===== src/rtl/clock_core_pkg.sv =====
// Shared types, field codes and the 24h-to-12h hour conversion for clock_core_param.
package clock_core_pkg;

  typedef logic [3:0] bcd_t;

  typedef enum logic [1:0] {
    RUN,
    EDIT_TIME,
    EDIT_ALARM
  } state_t;

  localparam logic [1:0] FLD_NONE = 2'd0;
  localparam logic [1:0] FLD_SEC  = 2'd1;
  localparam logic [1:0] FLD_MIN  = 2'd2;
  localparam logic [1:0] FLD_HOUR = 2'd3;

  typedef struct packed {
    bcd_t msd;
    bcd_t lsd;
    logic pm;
  } hour12_t;

  // 00 shows as 12 AM, 12 as 12 PM, 13..23 fold down by twelve.
  function automatic hour12_t to_12h(input bcd_t msd, input bcd_t lsd);
    logic [4:0] h;
    logic [4:0] h12;
    hour12_t    r;
    h = 5'(msd) * 5'd10 + 5'(lsd);
    if (h == 5'd0)
      h12 = 5'd12;
    else if (h > 5'd12)
      h12 = h - 5'd12;
    else
      h12 = h;
    r.pm  = (h >= 5'd12);
    r.msd = (h12 >= 5'd10) ? 4'd1 : 4'd0;
    r.lsd = (h12 >= 5'd10) ? 4'(h12 - 5'd10) : 4'(h12);
    return r;
  endfunction

endpackage


===== src/rtl/clock_core_bcd_mod_counter.sv =====
// Two-digit BCD counter wrapping modulo MOD (60 or 24); carry is a same-cycle wrap flag.
module bcd_mod_counter
  import clock_core_pkg::*;
#(
  parameter int unsigned MOD = 60
) (
  input  logic clk_i,
  input  logic rst_ni,
  input  logic inc_i,
  output bcd_t msd_o,
  output bcd_t lsd_o,
  output logic carry_o
);

  localparam bcd_t MAX_MSD = bcd_t'((MOD - 1) / 10);
  localparam bcd_t MAX_LSD = bcd_t'((MOD - 1) % 10);

  bcd_t msd_q, msd_d;
  bcd_t lsd_q, lsd_d;
  logic at_max;

  assign at_max  = (msd_q == MAX_MSD) && (lsd_q == MAX_LSD);
  assign carry_o = inc_i && at_max;
  assign msd_o   = msd_q;
  assign lsd_o   = lsd_q;

  always_comb begin
    msd_d = msd_q;
    lsd_d = lsd_q;
    if (inc_i) begin
      if (at_max) begin
        msd_d = '0;
        lsd_d = '0;
      end else if (lsd_q == 4'd9) begin
        lsd_d = '0;
        msd_d = msd_q + 4'd1;
      end else begin
        lsd_d = lsd_q + 4'd1;
      end
    end
  end

  always_ff @(posedge clk_i or negedge rst_ni) begin
    if (!rst_ni) begin
      msd_q <= '0;
      lsd_q <= '0;
    end else begin
      msd_q <= msd_d;
      lsd_q <= lsd_d;
    end
  end

endmodule


===== src/rtl/clock_core_param.sv =====
// HH:MM:SS BCD clock with prescaler, three-button edit FSM and 12/24h display.
// Define CLOCK_CORE_ALARM_EN to add the daily alarm (EDIT_ALARM state and AlarmOut).
module clock_core_param
  import clock_core_pkg::*;
#(
  parameter int unsigned CLK_HZ  = 50000000,
  parameter int unsigned SIM_DIV = 1
) (
  input  logic       CLK,
  input  logic       RST,
  input  logic       Mode12,
  input  logic       BtnMode,
  input  logic       BtnDigit,
  input  logic       BtnValue,
  output logic       Editing,
  output logic [1:0] EditField,
  output logic [3:0] HourMSD,
  output logic [3:0] HourLSD,
  output logic [3:0] MinMSD,
  output logic [3:0] MinLSD,
  output logic [3:0] SecMSD,
  output logic [3:0] SecLSD,
  output logic       PM,
`ifdef CLOCK_CORE_ALARM_EN
  output logic       AlarmOut,
`endif
  output logic       SecondTick
);

  localparam int unsigned TC = CLK_HZ / SIM_DIV - 1;
  localparam int unsigned CW = (TC > 0) ? $clog2(TC + 1) : 1;
  localparam logic [CW-1:0] TC_C = CW'(TC);

  state_t          state_q;
  logic [1:0]      fld_q;
  logic            editing_q;
  logic [CW-1:0]   cnt_q, cnt_d;
  logic            tick_q, tick_d;

  logic digit_p, value_p, run_tick;
  logic sec_inc, min_inc, hr_inc;
  logic sec_carry, min_carry, hr_carry;
  bcd_t sec_msd, sec_lsd, min_msd, min_lsd, hr_msd, hr_lsd;

  assign digit_p  = BtnDigit & ~BtnMode;
  assign value_p  = BtnValue & ~BtnMode & ~BtnDigit;
  assign run_tick = (state_q == RUN) && tick_q;

  // Entering edit clears the prescaler on the same edge, so no tick can land in an edit cycle.
  always_comb begin
    cnt_d  = '0;
    tick_d = 1'b0;
    if (state_q == RUN && !BtnMode) begin
      tick_d = (cnt_q == TC_C);
      cnt_d  = (cnt_q == TC_C) ? '0 : cnt_q + CW'(1);
    end
  end

  always_ff @(posedge CLK or negedge RST) begin
    if (!RST) begin
      cnt_q  <= '0;
      tick_q <= 1'b0;
    end else begin
      cnt_q  <= cnt_d;
      tick_q <= tick_d;
    end
  end

  assign SecondTick = tick_q;

  always_ff @(posedge CLK or negedge RST) begin
    if (!RST) begin
      state_q   <= RUN;
      fld_q     <= FLD_NONE;
      editing_q <= 1'b0;
    end else begin
      case (state_q)
        RUN: begin
          if (BtnMode) begin
            state_q   <= EDIT_TIME;
            fld_q     <= FLD_SEC;
            editing_q <= 1'b1;
          end
        end
        EDIT_TIME: begin
          if (BtnMode) begin
`ifdef CLOCK_CORE_ALARM_EN
            state_q   <= EDIT_ALARM;
            fld_q     <= FLD_MIN;
`else
            state_q   <= RUN;
            fld_q     <= FLD_NONE;
            editing_q <= 1'b0;
`endif
          end else if (digit_p) begin
            fld_q <= (fld_q == FLD_HOUR) ? FLD_SEC : fld_q + 2'd1;
          end
        end
`ifdef CLOCK_CORE_ALARM_EN
        EDIT_ALARM: begin
          if (BtnMode) begin
            state_q   <= RUN;
            fld_q     <= FLD_NONE;
            editing_q <= 1'b0;
          end else if (digit_p) begin
            fld_q <= (fld_q == FLD_MIN) ? FLD_HOUR : FLD_MIN;
          end
        end
`endif
        default: begin
          state_q   <= RUN;
          fld_q     <= FLD_NONE;
          editing_q <= 1'b0;
        end
      endcase
    end
  end

  assign Editing   = editing_q;
  assign EditField = fld_q;

  // Edit increments never carry; only running ticks ripple upward.
  always_comb begin
    sec_inc = run_tick;
    min_inc = run_tick && sec_carry;
    hr_inc  = run_tick && min_carry;
    if (state_q == EDIT_TIME && value_p) begin
      sec_inc = (fld_q == FLD_SEC);
      min_inc = (fld_q == FLD_MIN);
      hr_inc  = (fld_q == FLD_HOUR);
    end
  end

  bcd_mod_counter #(.MOD(60)) u_sec (
    .clk_i(CLK), .rst_ni(RST), .inc_i(sec_inc),
    .msd_o(sec_msd), .lsd_o(sec_lsd), .carry_o(sec_carry)
  );

  bcd_mod_counter #(.MOD(60)) u_min (
    .clk_i(CLK), .rst_ni(RST), .inc_i(min_inc),
    .msd_o(min_msd), .lsd_o(min_lsd), .carry_o(min_carry)
  );

  bcd_mod_counter #(.MOD(24)) u_hour (
    .clk_i(CLK), .rst_ni(RST), .inc_i(hr_inc),
    .msd_o(hr_msd), .lsd_o(hr_lsd), .carry_o(hr_carry)
  );

`ifdef CLOCK_CORE_ALARM_EN
  bcd_t al_min_msd, al_min_lsd, al_hr_msd, al_hr_lsd;
  logic al_min_carry, al_hr_carry;
  logic al_val, match, armed_q, match_q, alarm_q;
  logic unused_carries;

  assign al_val = (state_q == EDIT_ALARM) && value_p;

  bcd_mod_counter #(.MOD(60)) u_al_min (
    .clk_i(CLK), .rst_ni(RST), .inc_i(al_val && fld_q == FLD_MIN),
    .msd_o(al_min_msd), .lsd_o(al_min_lsd), .carry_o(al_min_carry)
  );

  bcd_mod_counter #(.MOD(24)) u_al_hour (
    .clk_i(CLK), .rst_ni(RST), .inc_i(al_val && fld_q == FLD_HOUR),
    .msd_o(al_hr_msd), .lsd_o(al_hr_lsd), .carry_o(al_hr_carry)
  );

  assign unused_carries = ^{hr_carry, al_min_carry, al_hr_carry};

  assign match = (state_q == RUN) && armed_q &&
                 ({hr_msd, hr_lsd} == {al_hr_msd, al_hr_lsd}) &&
                 ({min_msd, min_lsd} == {al_min_msd, al_min_lsd}) &&
                 ({sec_msd, sec_lsd} == 8'h00);

  // Rising edge of the match so a cleared alarm stays cleared for the rest of HH:MM:00.
  always_ff @(posedge CLK or negedge RST) begin
    if (!RST) begin
      armed_q <= 1'b0;
      match_q <= 1'b0;
      alarm_q <= 1'b0;
    end else begin
      match_q <= match;
      if (state_q == EDIT_ALARM && BtnMode)
        armed_q <= 1'b1;
      if (BtnMode || BtnDigit || BtnValue || (run_tick && sec_carry))
        alarm_q <= 1'b0;
      else if (match && !match_q)
        alarm_q <= 1'b1;
    end
  end

  assign AlarmOut = alarm_q;
`else
  logic unused_carries;
  assign unused_carries = hr_carry;
`endif

  bcd_t    dh_m, dh_l, dm_m, dm_l, ds_m, ds_l;
  hour12_t h12;

  always_comb begin
    dh_m = hr_msd;
    dh_l = hr_lsd;
    dm_m = min_msd;
    dm_l = min_lsd;
    ds_m = sec_msd;
    ds_l = sec_lsd;
`ifdef CLOCK_CORE_ALARM_EN
    if (state_q == EDIT_ALARM) begin
      dh_m = al_hr_msd;
      dh_l = al_hr_lsd;
      dm_m = al_min_msd;
      dm_l = al_min_lsd;
      ds_m = '0;
      ds_l = '0;
    end
`endif
    h12 = to_12h(dh_m, dh_l);
    if (Mode12) begin
      HourMSD = h12.msd;
      HourLSD = h12.lsd;
      PM      = h12.pm;
    end else begin
      HourMSD = dh_m;
      HourLSD = dh_l;
      PM      = 1'b0;
    end
    MinMSD = dm_m;
    MinLSD = dm_l;
    SecMSD = ds_m;
    SecLSD = ds_l;
  end

endmodule

===== config.mk =====
export PLATFORM = ihp-sg13g2
export DESIGN_NAME = clock_core_param
export DESIGN_NICKNAME = d
export VERILOG_FILES = /design/src/rtl/clock_core_pkg.sv /design/src/rtl/clock_core_bcd_mod_counter.sv /design/src/rtl/clock_core_param.sv
export SDC_FILE = /design/constraint.sdc
export NUM_CORES = 1
export LEC_CHECK = 0
export BUFFER_PORTS_ARGS = -buffer_cell sg13g2_buf_2
export CORE_UTILIZATION = 60
export CTS_BUF_LIST = sg13g2_buf_8
export CTS_CLUSTER_DIAMETER = 60
export DETAILED_ROUTE_END_ITERATION = 8
export PLACE_DENSITY = 0.93
export RECOVER_POWER = 25
export SETUP_SLACK_MARGIN = 0.2
export SLEW_MARGIN = 20
export SYNTH_ARGS = -nofsm -noshare
export SYNTH_HDL_FRONTEND = slang
export SYNTH_SLANG_ARGS = --single-unit

===== constraint.sdc =====
create_clock -name CLK -period 5 [get_ports CLK]
set_clock_uncertainty 0.15 [all_clocks]
set_input_delay 1.25 -clock CLK [delete_from_list [all_inputs] [get_ports CLK]]
set_output_delay 1.25 -clock CLK [all_outputs]
set_load 0.005 [all_outputs]

; ---- Word-level counts from Yosys, hierarchy flattened
; Cells that the tools add are included.
[totals]
regBits = 56
in_bits = 6
output_inout_bits = 29
word_cells = 102
[classes]
add_sub_neg = 11
multipliers = 1
n_lt_le_gt_ge = 3
n_eq_ne = 15
mux = 35
bitwise_logic = 5
n_reduce_logical = 21
[op_table]
columns = cell, count
row1 = 4-bit two-way mux, 15
row2 = 26-bit two-way mux, 2
row3 = "26-bit by 1-bit adder with 26-bit output, second input constant", 1
row4 = "26-bit == test, second input constant", 1
row5 = "4-bit by 1-bit adder with 4-bit output, second input constant", 6
row6 = "4-bit == test, second input constant", 3
row7 = "5-bit by 4-bit greater-or-equal comparator with 1-bit output, second input constant", 2
row8 = 1-bit logical AND, 10
row9 = 2-bit two-way mux, 5
row10 = 5-bit two-way mux, 2
row11 = 2-bit AND reduction, 5
row12 = "4-bit by 2-bit == test with 1-bit output, second input constant", 2
row13 = "4-bit by 3-bit == test with 1-bit output, second input constant", 2
row14 = 1-bit two-way mux, 8
row15 = 2-bit one-hot mux with 2 select lines, 2
row16 = 2-bit nonzero test, 3
row17 = 5-bit by 4-bit adder with 5-bit output, 1
row18 = "5-bit by 4-bit greater-than comparator with 1-bit output, second input constant", 1
row19 = 5-bit logical NOT, 1
row20 = "5-bit by 4-bit subtractor with 5-bit output, second input constant", 1
row21 = "2-bit by 1-bit == test with 1-bit output, second input constant", 2
row22 = "2-bit == test, second input constant", 2
row23 = "4-bit by 3-bit multiplier with 4-bit output, second input constant", 1
row24 = "2-bit != test, second input constant", 2
row25 = other kinds (8), 11

; ---- Logic depth before layout (Yosys ltp)
; Gate-level depths: netlist (run 1).
[depth]
depth_word = 12
mapped_depth = 9
ltp_nobuf = 7

; ---- Hierarchy
; A second synthesis (run 1) with hierarchy kept.
[hier_totals]
hier_cells = 344
area_unflattened_um2 = 5561.0
[by_module_without_submodules]
columns = mod, n_inst, cells_per_inst, area_per_inst_um2, seq_area_each_um2
row1 = clock_core_param, 1, 223, 3372.9, 1469.7
row2 = bcd_mod_counter (u_min ...), 2, 41, 738.5, 391.9
row3 = bcd_mod_counter (u_hour), 1, 39, 711.2, 391.9

; ---- Worst setup path before layout (run 1)
; No wires, ideal clock.
[synth_path]
kind = input-to-output
from = input port Mode12
to = output port HourLSD[1]
arrival_time_ps = 1741
required_time_ps = 3600
setup_slack_ps = 1859
stages = 6
path_buffers = 1
cell_sequence = buf_1 nand3b_1 a21oi_1 o21ai_1 o21ai_1 nor4_1
[synth_via]
elab_chain_len = 1
[synth_rtl]
columns = item, line
row1 = from (decl), clock_core_param.sv:11  ; input logic Mode12,
row2 = 4-bit two-way mux, clock_core_param.sv:218  ; if (Mode12) begin
row3 = to (decl), clock_core_param.sv:18  ; output logic [3:0] HourLSD,
; No other way between the ends.

; ---- Final worst setup path (run 1)
; Ends and elaborated chain as after synthesis.

==> impl_metrics.env, run 1 <==
export IMPL_yosysMostFrequentCell="dfrbpq_1"
export IMPL_fin_nets=400
export IMPL_yosys_register_bits=54
export IMPL_core_sq_um=9070
export IMPL_critPathArrivalTime_ns=1.84
export IMPL_hold_path_class="flip-flop to flip-flop"
export IMPL_whs_ns=0.155
export IMPL_drc=0
export IMPL_cts_made_buffers=9
export IMPL_post_drt_via_cell_ratio=6.35
export IMPL_ant_nets=0
export IMPL_io_pins=35
export IMPL_synth_main_ff_cell="dfrbpq_1"
export IMPL_cp_num_cells=7
export IMPL_synth_xor_area_share_pct=12.5
export IMPL_hold_path_depth=1
export IMPL_clk_latency_ns=0.17
export IMPL_worst_path_max_fanout=5
export IMPL_rsz0062_at_grt="false"
export IMPL_cp_num_buf_inv=2
export IMPL_max_stage_delay_ns=0.16
export IMPL_synthMuxAreaShare_pct=2.60
export IMPL_power_density_nw_per_um2=194
export IMPL_cts_root_buf="buf_8"
export IMPL_h_tree_depth=3
export IMPL_rows=25
export IMPL_antenna_found_initial=0
export IMPL_worst_pin_slew_ns=0.403
export IMPL_reg2regPathDepth=7
export IMPL_vias=2501
export IMPL_ys_top_cells_by_count="dfrbpq_1 (54), nor2_1 (40), nand2_1 (29), xnor2_1 (24), xor2_1 (24)"
export IMPL_initial_core_util_pct=61.6
export IMPL_fin_tns_setup_ns=0
export IMPL_synth_top_cell_area_share_pct=47.4
export IMPL_slew_viol_final=0
export IMPL_hold_buffers=0
export IMPL_fp_dieH_um=131
export IMPL_drv_fanout=0
export IMPL_synth_avg_cell_area_sq_um=16.4
export IMPL_cts_tree="done"
export IMPL_cts_setup_buffers=0
export IMPL_hpwlAfterDp_um=7160
export IMPL_die_w_um=131
export IMPL_syn_num_nets=347
export IMPL_yosys_area_share_simple_pct=25.4
export IMPL_routed_wl_um=9170
export IMPL_yosysWarningCount=1
export IMPL_dieArea_sq_um=17300
export IMPL_cp_required_ns=3.60
export IMPL_endpoint_kind="output port"
export IMPL_setup_viol=0
export IMPL_detail_route_iter0_violations=240
export IMPL_grt_pass1_vias=2374
export IMPL_synth_area_top_cells="dfrbpq_1 (47%), xnor2_1 (6.2%), xor2_1 (6.2%)"
export IMPL_synth_compound_area_share_pct=7.40
export IMPL_numClockSinks=54
export IMPL_clk_pin_slew_ns=0.03
export IMPL_fin_util_pct=67.3
export IMPL_grt_max_degree=9
export IMPL_p_leak_nw=218
export IMPL_min_period_ns=3.24
export IMPL_clockBufferDepth=2
export IMPL_startpoint_type="input port"
export IMPL_ctsResizeCount=0
export IMPL_hold_viol_final=0
export IMPL_fin_crit_sh_pct=64.7
export IMPL_grt_pass1_wl_um=15000
export IMPL_wl_per_cell_um=23.3
export IMPL_port_buffers=34
export IMPL_synth_comb_area_leader="simple AND/OR/NAND/NOR gates"
export IMPL_synth_cells=341
export IMPL_synth_area_sq_um=5590
export IMPL_grt_total_usage_pct=7.46
export IMPL_fmax_mhz=309
export IMPL_grt_overflow_total=0
export IMPL_antenna_cells=0
export IMPL_ys_types=32
export IMPL_critPathKind="input port to output port"
export IMPL_synth_area_leader_cell="dfrbpq_1"
export IMPL_maxSlewHeadroom_pct=83.9
export IMPL_crit_path_top_delay_cell="nor4_1"
export IMPL_irDropWorstVdd_v=0.00119
export IMPL_ys_seq_area_share_pct=47.4
export IMPL_cp_cell_sequence="buf_2 -> nand3b_1 -> a21oi_1 -> o21ai_1 -> o21ai_1 -> nor4_1 -> buf_2"
export IMPL_status="completed"
export IMPL_first_pass_iters=4
export IMPL_gp_congestion=0.523
export IMPL_crit_family="simple AND/OR/NAND/NOR gates"
export IMPL_syn_to_final_growth_pct=9.26
export IMPL_n_tap_cell=0
export IMPL_maxCapViolCount=0
export IMPL_drive_gt1_share_pct=10.7
cell usage in the layout, fill, tap and decap left out:
master    Yosys  final
a21o_1        6      6
a21oi_1      11     11
a221oi_1      1      1
a22oi_1       3      3
and2_1        8      8
and3_1        4      4
and4_1        1      2
buf_1         7     27
buf_2         4     30
buf_8         3      9
dfrbpq_1     54     54
inv_1        17     19
mux2_1        8      8
nand2_1      29     29
nand2b_1      7      7
nand3_1      16     16
nand3b_1      4      4
nand4_1      12     12
nor2_1       40     40
nor2b_1      11     11
nor2b_2       2      2
nor3_1        7      7
nor4_1        6      6
nor4_2        1      1
o21ai_1      21     21
or2_1         2      2
or3_1         3      3
or4_1         3      3
xnor2_1      24     24
xor2_1       24     24
layout make-up:
type                    instances  area (sq um)
multi-input cells             255          2670
fillers                       424          2970
inverters                      17          92.5
flip-flops and latches         54          2650
repair buffers                 57           468
clock inverters                 2          10.9
clock buffers                   9           212
layer usage:
metal   vias up  GRT usage (%)  wire length, um
Metal1     1300              -                -
Metal3       70           9.59             3430
Metal4        2         0.0547              452
Metal5        -              0               32
Metal2     1129           21.9             5260
metrics by stage:
stage	power [W]	instances	area (sq um)	setup WS (ns)
2_1_floorplan	0.000869	341	5590	1.86
3_3_place_gp	0.000943	383	5890	1.82
3_5_place_dp	0.000960	383	5890	1.78
4_1_cts	0.00119	394	6110	1.78
5_1_grt	0.00124	394	6100	1.59
6_report	0.00118	394	6100	1.76
final timing paths:
path,start,end,slack (ns)
setup / recovery,Mode12,HourLSD[1],1.76
hold / removal,u_hour.msd_o[0]$_DFFE_PN0P_,u_hour.msd_o[0]$_DFFE_PN0P_,0.15
setup reg to reg,u_sec.msd_o[2]$_DFFE_PN0P_,u_hour.lsd_o[2]$_DFFE_PN0P_,3.00
hold reg to reg,u_hour.msd_o[0]$_DFFE_PN0P_,u_hour.msd_o[0]$_DFFE_PN0P_,0.15
max in group asynchronous,RST,cnt_q[4]$_DFF_PN0_,2.71
min in group asynchronous,RST,u_sec.msd_o[1]$_DFFE_PN0P_,1.19
registers in the layout, summed over array words and instances (netlist names):
signal and cells:
Editing 1, u_hour.lsd_o 4, cnt_q 26, EditField 2
u_sec.lsd_o 4, SecondTick 1, u_min.lsd_o 4, u_hour.msd_o 4
u_sec.msd_o 4, u_min.msd_o 4
cell families after synthesis:
group | Yosys count
buffers and inverters | 32
and+or+nand+nor | 157
AOI/OAI and AO/OA | 42
DFF | 54
xor gates and xnor gates | 48
muxes | 8
worst register-to-register path: cells and delay by family, from the launching register on:
family,cells,stage delay [ns]
compound gates,2,0.62
simple gates,4,0.72
flops,1,0.22
mux,1,0.18
power breakdown:
part	switching, W	internal [W]	total, W
sequential	0.0000317	0.000642	0.000673
clock	0.0000960	0.000134	0.000230
combinational	0.000151	0.000131	0.000282
total	0.000278	0.000906	0.00118
No activity file was read; power rests on OpenSTA's default activity.
==> run 2: changes to the inputs <==
--- a/config.mk
+++ b/config.mk
@@ -5,12 +5,13 @@
 export SDC_FILE = /design/constraint.sdc
 export NUM_CORES = 1
 export LEC_CHECK = 0
+export ABC_AREA = 1
 export BUFFER_PORTS_ARGS = -buffer_cell sg13g2_buf_2
-export CORE_UTILIZATION = 60
+export CORE_UTILIZATION = 54
 export CTS_BUF_LIST = sg13g2_buf_8
 export CTS_CLUSTER_DIAMETER = 60
 export DETAILED_ROUTE_END_ITERATION = 8
-export PLACE_DENSITY = 0.93
+export PLACE_DENSITY = 0.9
 export RECOVER_POWER = 25
 export SETUP_SLACK_MARGIN = 0.2
 export SLEW_MARGIN = 20
==> constraint.sdc (replaced) <==
create_clock -name CLK -period 2.6 [get_ports CLK]
set_clock_uncertainty 0.15 [all_clocks]
set_input_delay 0.65 -clock CLK [delete_from_list [all_inputs] [get_ports CLK]]
set_output_delay 0.65 -clock CLK [all_outputs]
set_load 0.005 [all_outputs]
==> impl_metrics.env, run 2 <==
export IMPL_reg2reg_setup_slack_ns=0.50
export IMPL_maxCapViolCount=0
export IMPL_numClockSinks=54
export IMPL_reg2regPathDepth=11
export IMPL_pwr_share_comb_pct=11.9
export IMPL_h_tree_depth=3
export IMPL_wl_per_cell_um=21.0
export IMPL_first_pass_iters=4
export IMPL_initial_core_util_pct=56.1
export IMPL_ys_types=23
export IMPL_slew_viol_final=0
export IMPL_pwr_share_clk_pct=23.8
export IMPL_wl_metal3_um=3530
export IMPL_dieArea_sq_um=17600
export IMPL_hpwlAfterDp_um=6750
export IMPL_rsz0062_at_grt="true"
export IMPL_drive_gt1_share_pct=13.7
export IMPL_ys_seq_area_share_pct=51.2
export IMPL_yosysWarningCount=1
export IMPL_netSwitchingPower_w=0.000336
export IMPL_irDropWorstVdd_v=0.00188
export IMPL_min_period_ns=2.52
export IMPL_routed_wl_um=8920
export IMPL_maxSlewHeadroom_pct=89.6
export IMPL_drc=0
export IMPL_largest_register_ffs=26
export IMPL_synth_top_cell_area_share_pct=51.2
export IMPL_critPathKind="flip-flop to output port"
export IMPL_final_cell_area_sq_um=5910
export IMPL_final_cell_mix="inv_1 (59), nor2_1 (53), dfrbpq_1 (49)"
export IMPL_clk_latency_ns=0.18
export IMPL_synth_area_leader_cell="dfrbpq_1"
export IMPL_grt_pass1_wl_um=14000
export IMPL_synth_main_ff_cell="dfrbpq_1"
export IMPL_hold_viol_final=0
export IMPL_switching_share_pct=18.1
export IMPL_drv_fanout=0
export IMPL_seqPwrFrac_pct=64.3
export IMPL_synth_area_sq_um=5170
export IMPL_hold_end="cnt_q[0]$_DFF_PN0_"
export IMPL_vias=2542
export IMPL_ant_nets=0
export IMPL_n_tap_cell=0
export IMPL_fin_tns_setup_ns=0
export IMPL_io_pins=35
export IMPL_grt_pass1_vias=2451
export IMPL_cp_required_ns=1.80
export IMPL_die_w_um=133
export IMPL_grt_max_degree=9
export IMPL_final_common_cell="inv_1"
export IMPL_grt_total_usage_pct=6.86
export IMPL_fmax_mhz=397
export IMPL_cts_root_buf="buf_8"
export IMPL_setup_viol=0
export IMPL_antenna_cells=0
export IMPL_synth_avg_cell_area_sq_um=14.6
export IMPL_p_leak_nw=232
export IMPL_grt_overflow_total=0
export IMPL_wl_metal2_um=4840
export IMPL_syn_to_final_growth_pct=14.4
export IMPL_hold_path_class="flip-flop to flip-flop"
export IMPL_cts_tree="done"
export IMPL_route_metal4_wl_um=545
export IMPL_port_buffers=34
export IMPL_worstReg2RegStart="cnt_q[1]$_DFF_PN0_"
export IMPL_worst_path_max_fanout=5
export IMPL_power_internal_w=0.00152
export IMPL_antenna_found_initial=0
export IMPL_rows=25
export IMPL_yosys_register_bits=54
export IMPL_min_delay_start="cnt_q[0]$_DFF_PN0_"
export IMPL_hold_buffers=0
export IMPL_detail_route_iter0_violations=191
export IMPL_clk_pin_slew_ns=0.03
export IMPL_synth_cells=355
export IMPL_clockBufferDepth=2
export IMPL_startpoint_type="flip-flop"
export IMPL_fp_dieH_um=133
export IMPL_status="completed"
export IMPL_gp_congestion=0.449
export IMPL_syn_num_nets=361
export IMPL_cts_made_buffers=9
export IMPL_dpl_cell_area_sq_um=5550
export IMPL_fin_crit_sh_pct=96.9
export IMPL_yosysMostFrequentCell="inv_1"
export IMPL_core_sq_um=9210
export IMPL_top_register="cnt_q"
export IMPL_reg2reg_to="cnt_q[25]$_DFF_PN0_"
export IMPL_endpoint_kind="output port"
export IMPL_ys_top_cells_by_count="inv_1 (59), dfrbpq_1 (54), nor2_1 (54), nand2_1 (41), nor3_1 (36)"
export IMPL_worst_pin_slew_ns=0.261
export IMPL_hold_path_depth=1
export IMPL_critPathArrivalTime_ns=1.72
export IMPL_post_drt_via_cell_ratio=6.00
export IMPL_fin_nets=430
export IMPL_power_density_nw_per_um2=314
export IMPL_synth_area_top_cells="dfrbpq_1 (51%), nor2_1 (7.6%), nor3_1 (6.3%)"
## run 2: cell types whose count changed after synthesis, sizes merged, moves of 9 or more
cell	delta
inv	+42
nor3	+34
xor2	-21
nor2	+14
nand2	+13
buf	-10
o21ai	-9
## run 2: cell families (layout without fill, tap and decap cells)
group,after synthesis,count (layout),share of synthesized area (%)
AO/OA/AOI/OAI,31,31,5.68
XOR/XNOR,19,19,5.34
buffers and inverters,64,133,6.91
flip-flops,54,54,51.2
AND/OR/NAND/NOR,187,187,30.9
## run 2: layout make-up
cell class	count	area, sq um
fillers	467	3290
inverters	59	325
clock buffers	9	212
flip-flops and latches	54	2650
multi-input cells	237	2210
clock inverters	2	10.9
repair buffers	63	503
## run 2: repair_timing
action                     4_1_cts  5_1_grt
setup buffers                    6        8
hold endpoints to repair         0        0
pin swaps                        3        8
setup endpoints to repair        4        6
resized for setup                9        9
## run 2: worst max-delay path by stage
stage | cells past startpoint | from | to
global route | 14 | u_hour.msd_o[0]$_DFFE_PN0P_ | HourMSD[0]
floorplan | 12 | u_hour.lsd_o[2]$_DFFE_PN0P_ | HourLSD[1]
detailed placement | 12 | u_hour.lsd_o[1]$_DFFE_PN0P_ | HourLSD[1]
finish | 13 | u_hour.msd_o[0]$_DFFE_PN0P_ | HourLSD[1]
CTS | 14 | u_hour.lsd_o[2]$_DFFE_PN0P_ | HourMSD[0]
global placement | 12 | u_hour.lsd_o[1]$_DFFE_PN0P_ | HourLSD[1]
## run 2: worst max-delay path, stage by stage, from the launching register on
cell	delay [ns]
dfrbpq_2	0.22
nand2_2	0.07
o21ai_1	0.16
a21oi_1	0.11
xnor2_1	0.16
buf_2	0.12
nand2_2	0.04
nand3_1	0.11
nor2b_2	0.12
nand2_1	0.04
nand2b_1	0.11
xnor2_1	0.12
a21oi_1	0.09
buf_2	0.10
## run 2: routing by layer
layer	global-route usage (%)	part of all wire, %
Metal5	0	0
Metal4	0.214	6.1
Metal3	10.1	40
Metal2	18.1	54
## run 2: power groups by stage
stage          combinational, W  clock (W)  sequential, W
3_3_place_gp           0.000190          0        0.00121
5_1_grt                0.000242   0.000481        0.00120
2_1_floorplan          0.000121          0        0.00120
4_1_cts                0.000210   0.000450        0.00120
6_report               0.000220   0.000442        0.00119
3_5_place_dp           0.000199          0        0.00121
## run 2: through the flow
step           hold slack [ns]  power, W  setup WS (ns)  std cells  util [%]
3_5_place_dp             0.127   0.00141          0.175        399      60.3
2_1_floorplan            0.108   0.00132          0.459        355         -
6_report                 0.134   0.00186         0.0810        424      64.2
4_1_cts                  0.136   0.00186          0.201        416      63.4
3_3_place_gp             0.121   0.00139          0.336        399      60.3
5_1_grt                  0.163   0.00192        -0.0111        424      64.2
